[src/rtl/common_pkg.sv]
// Scalar types shared by every pipeline stage.
package common;

    typedef logic [63:0] addr_t;
    typedef logic [31:0] u32;
    typedef logic [63:0] word_t;

endpackage

[src/rtl/pipeline_pkg.sv]
// Inter-stage records and fetch-stage constants.
package pipeline;

    import common::*;

    typedef enum logic [1:0] {
        IDLE,
        FETCH,
        DISCARD,
        WAITOUT
    } fetch_state_t;

    localparam addr_t PCINIT_DEFAULT = 64'h8000_0000;

    typedef struct packed {
        addr_t pc;
        u32    raw_instr;
    } fetch_instr_t;

    typedef struct packed {
        logic         valid;
        fetch_instr_t instr;
    } fetch_data_t;

endpackage

[src/rtl/fetch.sv]
// Instruction-fetch stage: owns the PC, keeps one request on the instruction bus
// at a time and hands each returned word to decode as a registered fetch_data_t.
module fetch
    import common::*;
    import pipeline::*;
#(
    parameter addr_t PCINIT = PCINIT_DEFAULT
) (
    input  logic        clk,
    input  logic        resetn,
    output logic        ireq_valid,
    output addr_t       ireq_addr,
    input  logic        iresp_data_ok,
    input  u32          iresp_data,
    output fetch_data_t dataF,
    input  logic        stall,
    input  logic        redirect_valid,
    input  addr_t       redirect_pc
);

    fetch_state_t state, state_next;
    addr_t        pc, pc_next;
    addr_t        pending_pc, pending_pc_next;
    fetch_data_t  data_next;

    // The request is held steady from the state register alone, so the bus
    // sees a constant address until its response arrives.
    assign ireq_valid = (state == FETCH) || (state == DISCARD);
    assign ireq_addr  = pc;

    always_comb begin
        // NOTE: every next value defaults to its current register, so no path leaves it unassigned (no latch).
        state_next      = state;
        pc_next         = pc;
        pending_pc_next = pending_pc;
        data_next       = dataF;
        case (state)
            IDLE: begin
                state_next = FETCH;
                if (redirect_valid) pc_next = redirect_pc;
            end
            FETCH: begin
                if (iresp_data_ok) begin
                    if (redirect_valid) begin
                        pc_next = redirect_pc;
                    end else begin
                        data_next.valid           = 1'b1;
                        data_next.instr.pc        = pc;
                        data_next.instr.raw_instr = iresp_data;
                        pc_next                   = pc + 64'd4;
                        state_next                = WAITOUT;
                    end
                end else if (redirect_valid) begin
                    pending_pc_next = redirect_pc;
                    state_next      = DISCARD;
                end
            end
            DISCARD: begin
                // The wrong-path response must still be consumed before the bus can move on.
                if (iresp_data_ok) begin
                    pc_next    = redirect_valid ? redirect_pc : pending_pc;
                    state_next = FETCH;
                end else if (redirect_valid) begin
                    pending_pc_next = redirect_pc;
                end
            end
            WAITOUT: begin
                if (redirect_valid) begin
                    data_next.valid = 1'b0;
                    pc_next         = redirect_pc;
                    state_next      = FETCH;
                end else if (!stall) begin
                    data_next.valid = 1'b0;
                    state_next      = FETCH;
                end
            end
            default: state_next = IDLE;
        endcase
    end

    // NOTE: sequential state uses non-blocking assignments only; the blocking ones live in the comb block.
    always_ff @(posedge clk or negedge resetn) begin
        if (!resetn) begin
            state      <= IDLE;
            pc         <= PCINIT;
            pending_pc <= '0;
            dataF      <= '0;
        end else begin
            state      <= state_next;
            pc         <= pc_next;
            pending_pc <= pending_pc_next;
            dataF      <= data_next;
        end
    end

endmodule
[config.mk]
export PLATFORM = asap7
export DESIGN_NAME = fetch
export DESIGN_NICKNAME = d
export VERILOG_FILES = /design/src/rtl/common_pkg.sv /design/src/rtl/pipeline_pkg.sv /design/src/rtl/fetch.sv
export SDC_FILE = /design/constraint.sdc
export NUM_CORES = 1
export LEC_CHECK = 0
export ABC_AREA = 0
export BUFFER_PORTS_ARGS = -buffer_cell BUFx2_ASAP7_75t_R
export CAP_MARGIN = 10
export CORE_ASPECT_RATIO = 0.6
export CORE_MARGIN = 1
export CORE_UTILIZATION = 35
export CORNER = TC
export CTS_CLUSTER_DIAMETER = 20
export DETAILED_ROUTE_END_ITERATION = 16
export PLACE_DENSITY = 0.56
export SETUP_SLACK_MARGIN = 20.0
export SYNTH_ARGS = -nofsm -noshare
export SYNTH_HDL_FRONTEND = slang
export SYNTH_SLANG_ARGS = --single-unit
[constraint.sdc]
# times in ps, capacitances in fF
create_clock -name clk -period 360 [get_ports clk]
set_input_delay 54 -clock clk [delete_from_list [all_inputs] [get_ports clk]]
set_output_delay 54 -clock clk [all_outputs]
set_load 2 [all_outputs]
==> impl_metrics.ini, run 1 <==
[min_path]
hold_start = iresp_data[16]
hold_path.class = in -> reg

[sta]
maxSlewHeadroom_pct = 43.7
setup_ws_ps = -3.77
min_period_ps = 364
max_freq_mhz = 2750
clock-skew-final_ps = 7.52
slew_violations = 0
rsz0062_at_grt = true
tightestPinTransition_ps = 180
setup_viol = 1
fin_crit_sh_pct = 101
hold_viol_final = 0

[die]
start_util_pct = 35.5
ios = 263
die_h_um = 20.9
rows = 69
core_um2 = 584
die_w_um = 33.4
design.die.area_um2 = 698

[layout]
seqCellArea_um2 = 86.1
syn_to_final_growth_pct = 24.4
final_common_cell = BUFx2
fill_cells = 3127
fin_util_pct = 44.2
fin_nets = 2284
final_cell_mix = BUFx2, AO21x1, INVx1, DFFASRHQNx1, TIEHIx1
final_layout_size_suffix_gt1_share_pct = 32.9
multiInputGateArea_um2 = 101
diodes = 0

[global_route]
grt_usage_pct = 10.8
grt_use_m2_pct = 28.6
first_global_vias = 16200
m3_usage_pct = 18.4
grt_pass1_wl_um = 9510
grt_max_degree = 103
grt.overflow.total = 0
m4_usage_pct = 4.43
grt-busiest-layer = M2

[detailed_routing]
drc = 0
drtAntennaViolNets = 0
num_vias = 18500
drt-wirelength-per-cell_um = 2.74
first_iter_violations = 648
via_per_inst = 7.85
routed_wl_um = 6480
dr.pass1.iters = 6

[synth]
netlist_area_um2 = 208
yosysSeqAreaShare_pct = 41.5
ys_ff_latch = 227
ys_types = 36
yosysWarnings = 1
syn_avg_cell_area_um2 = 0.131
synthCells = 1588
synthArstFlopShare_pct = 100
dominantRegCellSynth = DFFASRHQNx1

[clock_network]
clockRootBuffer = BUFx8
clk_latency_ps = 85
clk_path_buf_depth = 3
clk_pin_slew_worst_paths_ps = 16
cts_tree = done
numCtsBuffers = 14
htree_levels = 1
cts.sinks = 227

[power_and_ir_drop]
p_leak_nw = 181
power.density_mw_per_mm2 = 16700
power_mw = 4.30
ir_worst_vdd_uv = 5590

[worst_setup_path]
cp-startpoint = ireq_addr[2]$_DFFE_PN0P_
worst-path-max-fanout = 12
critPathArrivalTime_ps = 439
critPathRequiredTime_ps = 435
path_class = reg -> reg
startpoint_type = register
regToRegStartpoint = ireq_addr[2]$_DFFE_PN0P_
end_kind = register

[place]
portBuffers = 262
dp_hpwl_um = 4660
dp_slack_ps = -5.92
place_congestion = 0.612

[run]
maxCapViolations = 0

[outcome]
status = finished with violations
failed_checks = negative setup slack
==> synthesized netlist by cell type (17+ instances only) <==
cell type / count / area [um^2]
AND2x2: 23 / 2.01
AOI22x1: 51 / 7.44
DFFASRHQNx1: 227 / 86.1
OA21x2: 89 / 9.08
AO32x1: 84 / 9.80
AO21x1: 229 / 20.0
AO221x1: 35 / 5.10
INVx1: 231 / 10.1
OR4x1: 42 / 4.29
OR2x2: 46 / 4.02
OR3x1: 62 / 5.42
NOR2x1: 103 / 9.01
NAND2x1: 25 / 2.19
AND3x1: 94 / 8.22
BUFx2: 138 / 10.1
OAI21x1: 17 / 1.98
==> what timing repair did <==
item                                    CTS  global route
gates resized for setup                   3            11
hold buffers                             98             0
pin swaps                                 5            16
endpoints found under the setup margin   41            40
endpoints found under the hold margin   158             0
setup buffers                             4            11
==> stage by stage <==
stage / area, um^2 / TNS (ps) / hold WS, ps / instances
floorplan: 218 / 0 / 27.3 / 1814
global placement: 243 / -32.5 / 63.7 / 2227
detailed placement: 243 / -30.1 / 64.0 / 2227
CTS: 257 / 0 / 0.0832 / 2352
global route: 258 / -32.1 / 0.365 / 2363
finish: 258 / -3.77 / 5.28 / 2363
==> kinds of logic after synthesis <==
group           synth area share (%)
xor+xnor                       0.386
simple gates                    18.1
other cells                   0.0211
buf+inv                         10.0
compound gates                  30.0
flops                           41.5
==> power breakdown <==
part	total, mW	internal, mW	switching, mW	leakage, nW
clock	0.590	0.314	0.276	8.51
sequential	1.45	1.26	0.193	40.9
combinational	2.26	1.05	1.21	131
==> flip-flops by register name, indices dropped and copies added, names as in the netlist <==
signal and cells:
pending_pc 64, state 2, ireq_addr 64, dataF 97
==> worst max-delay path: stages, from the launching register on <==
cell	delay [ps]
DFFASRHQNx1	62
OR4x1	49
OR3x1	45
OR4x1	52
BUFx6f	29
OR5x1	51
OA211x2	38
OA22x2	26
==> cell type report <==
cell class	instances	area share, %
clock buffers	20	2.07
clock inverters	3	0.0904
inverters	231	3.94
multi-input cells	986	39.1
flip-flops and latches	227	33.3
well taps	173	1.95
tie cells	227	3.85
repair buffers	496	15.6
==> path summary, 6_finish.rpt <==
kind / end / slack, ps / depth (start not counted)
max in group asynchronous: ireq_addr[62]$_DFFE_PN0P_ / 230 / 4
min in group asynchronous: dataF[55]$_DFFE_PN0P_ / 11 / 3
hold reg to reg: ireq_addr[63]$_DFFE_PN0P_ / 65 / 1
setup / recovery: ireq_addr[44]$_DFFE_PN0P_ / -4 / 7
setup reg to reg: ireq_addr[44]$_DFFE_PN0P_ / -4 / 7
hold / removal: dataF[16]$_DFFE_PN0P_ / 5 / 3
==> layer usage <==
layer  vias up  wire length, um
M6           0                0
M4         218              944
M3        1483             2680
M7           -                0
M5           0              179
M1        6544                -
M2       10300             2670
Note: power is estimated with default switching activity, not from simulation.
==> run 2, diff against run 1 <==
- PLACE_DENSITY: 0.56 -> 0.54
- clock period: 360 -> 363 ps (I/O delays scaled with it)
==> impl_metrics.ini, run 2 (synthesized netlist as in run 1, its figures left out) <==
[outcome]
status = complete, no violations

[worst_setup_path]
path_class = reg -> reg
regToRegSetupSlack_ps = 5
r2r_cells = 8
critPathArrivalTime_ps = 420
critPathMostFrequentCell = OR4x1
crit_chain = OR4x1 -> OR3x1 -> BUFx3 -> OR4x1 -> BUFx6f -> OR4x1 -> AO221x1 -> AOI22x1
worst-path-max-fanout = 10
regToRegStartpoint = ireq_addr[8]$_DFFE_PN0P_
r2r_end = ireq_addr[55]$_DFFE_PN0P_
max_stage_delay_ps = 62
startpoint_type = register
worst-path-buf-inv = 2
end_kind = register
critPathRequiredTime_ps = 425
critical_path.top_delay_family = simple AND/OR/NAND/NOR gates
slowest_stage = DFFASRHQNx1

[place]
dp_slack_ps = 4.08
portBuffers = 262
place_congestion = 0.604
dp_hpwl_um = 4580
dp_cells = 2225

[detailed_routing]
first_iter_violations = 527
dr.pass1.iters = 4
drtAntennaViolNets = 0
wl_m4_um = 844
via_per_inst = 7.84
num_vias = 18500
wl_m2_um = 2740
routed_wl_um = 6500
drt-wirelength-per-cell_um = 2.75
drc = 0
m3WireLength_um = 2740

[layout]
final_cell_mix = BUFx2, INVx1, AO21x1, DFFASRHQNx1, TIEHIx1
syn_to_final_growth_pct = 24.4
final_layout_size_suffix_gt1_share_pct = 32.9
fin_nets = 2283
diodes = 0
regMostFlops = dataF
final_common_cell = BUFx2
instances_no_fill = 2362
largest_register_ffs = 97

[die]
die_h_um = 20.9
rows = 69
start_util_pct = 35.5
design.die.area_um2 = 698
ios = 263
die_w_um = 33.4
core_um2 = 584

[sta]
maxSlewHeadroom_pct = 28.8
tightestPinTransition_ps = 228
setup_ws_ps = 4.68
setup_viol = 0
rsz0062_at_grt = true
fin_crit_sh_pct = 98.7
clock-skew-final_ps = 6.84
min_period_ps = 358
max_freq_mhz = 2790
hold_viol_final = 0
slew_violations = 0

[global_route]
first_global_vias = 16100
m3_usage_pct = 18.6
grt_use_m2_pct = 28.6
grt-busiest-layer = M2
grt_max_degree = 97
grt_pass1_wl_um = 9430
grt.overflow.total = 0
grt_usage_pct = 10.7
m4_usage_pct = 3.98

[power_and_ir_drop]
power.density_mw_per_mm2 = 16500
power_mw = 4.26
ir_worst_vdd_uv = 4780
p_leak_nw = 180

[clock_network]
numCtsBuffers = 15
clk_pin_slew_worst_paths_ps = 21
htree_levels = 1
clockRootBuffer = BUFx8
cts.sinks = 227
clk_latency_ps = 84
cts_tree = done
clk_path_buf_depth = 3

[min_path]
hold_path.class = in -> async

[run]
maxCapViolations = 0
==> run 2: cell count changes in the layout (fill, tap and decap cells not counted), sizes merged <==
cell and change:
BUF -5, CKINVDC +2, INV +1, NOR3 +1
==> run 2: worst max-delay path by stage <==
stage / startpoint / slack [ps] / cells past startpoint / endpoint
final: ireq_addr[8]$_DFFE_PN0P_ / 5 / 8 / ireq_addr[55]$_DFFE_PN0P_
after global routing: ireq_addr[8]$_DFFE_PN0P_ / -4 / 7 / ireq_addr[45]$_DFFE_PN0P_
after CTS: ireq_addr[7]$_DFFE_PN0P_ / 6 / 7 / ireq_addr[44]$_DFFE_PN0P_
after detailed placement: ireq_addr[8]$_DFFE_PN0P_ / 4 / 8 / ireq_addr[55]$_DFFE_PN0P_
after global placement: ireq_addr[8]$_DFFE_PN0P_ / 7 / 8 / ireq_addr[55]$_DFFE_PN0P_
after floorplan: ireq_addr[3]$_DFFE_PN0P_ / 4 / 8 / ireq_addr[42]$_DFFE_PN0P_
==> run 2: cell type report <==
cell class	count	area, um^2
Timing Repair Buffer	493	39.8
Sequential cell	227	86.1
Tie cell	227	9.93
Inverter	231	10.1
Tap cell	173	5.04
Clock buffer	18	4.93
Fill cell	3119	326
Multi-Input combinational cell	987	101
Clock inverter	6	1.12
==> run 2: where the power goes <==
group	switching, mW	total [mW]	internal, mW
Sequential	0.201	1.45	1.25
Clock	0.297	0.596	0.299
Combinational	1.19	2.22	1.03
==> run 2: worst min-delay path, delay by kind of cell <==
| kind | cells | cell delay [ps] |
|---|---|---|
| buffers and inverters | 3 | 72 |
==> run 2: repair_timing <==
item	CTS	global route
pin swaps	2	22
endpoints found under the setup margin	31	40
hold endpoints to repair	148	0
gates resized for setup	2	12
gates cloned	0	3
hold buffers	99	0
setup buffers	2	9
==> run 2: stage by stage <==
| step | area [um^2] | util, % | TNS (ps) | hold slack [ps] |
|---|---|---|---|---|
| 4_1_cts | 257 | 43.9 | 0 | 1.96 |
| 5_1_grt | 258 | 44.2 | -25.0 | 1.33 |
| 3_3_place_gp | 243 | 41.6 | 0 | 64.0 |
| 6_report | 258 | 44.2 | 0 | 5.00 |
| 3_5_place_dp | 243 | 41.6 | 0 | 64.1 |
| 2_1_floorplan | 218 | - | 0 | 27.8 |
==> run 2: metal layers <==
layer | vias to the layer above | part of all wire, %
M1 | 6545 | -
M2 | 10300 | 42
M3 | 1407 | 42
M4 | 209 | 13
M5 | 2 | 2.8
M6 | 0 | 0.031
M7 | - | 0
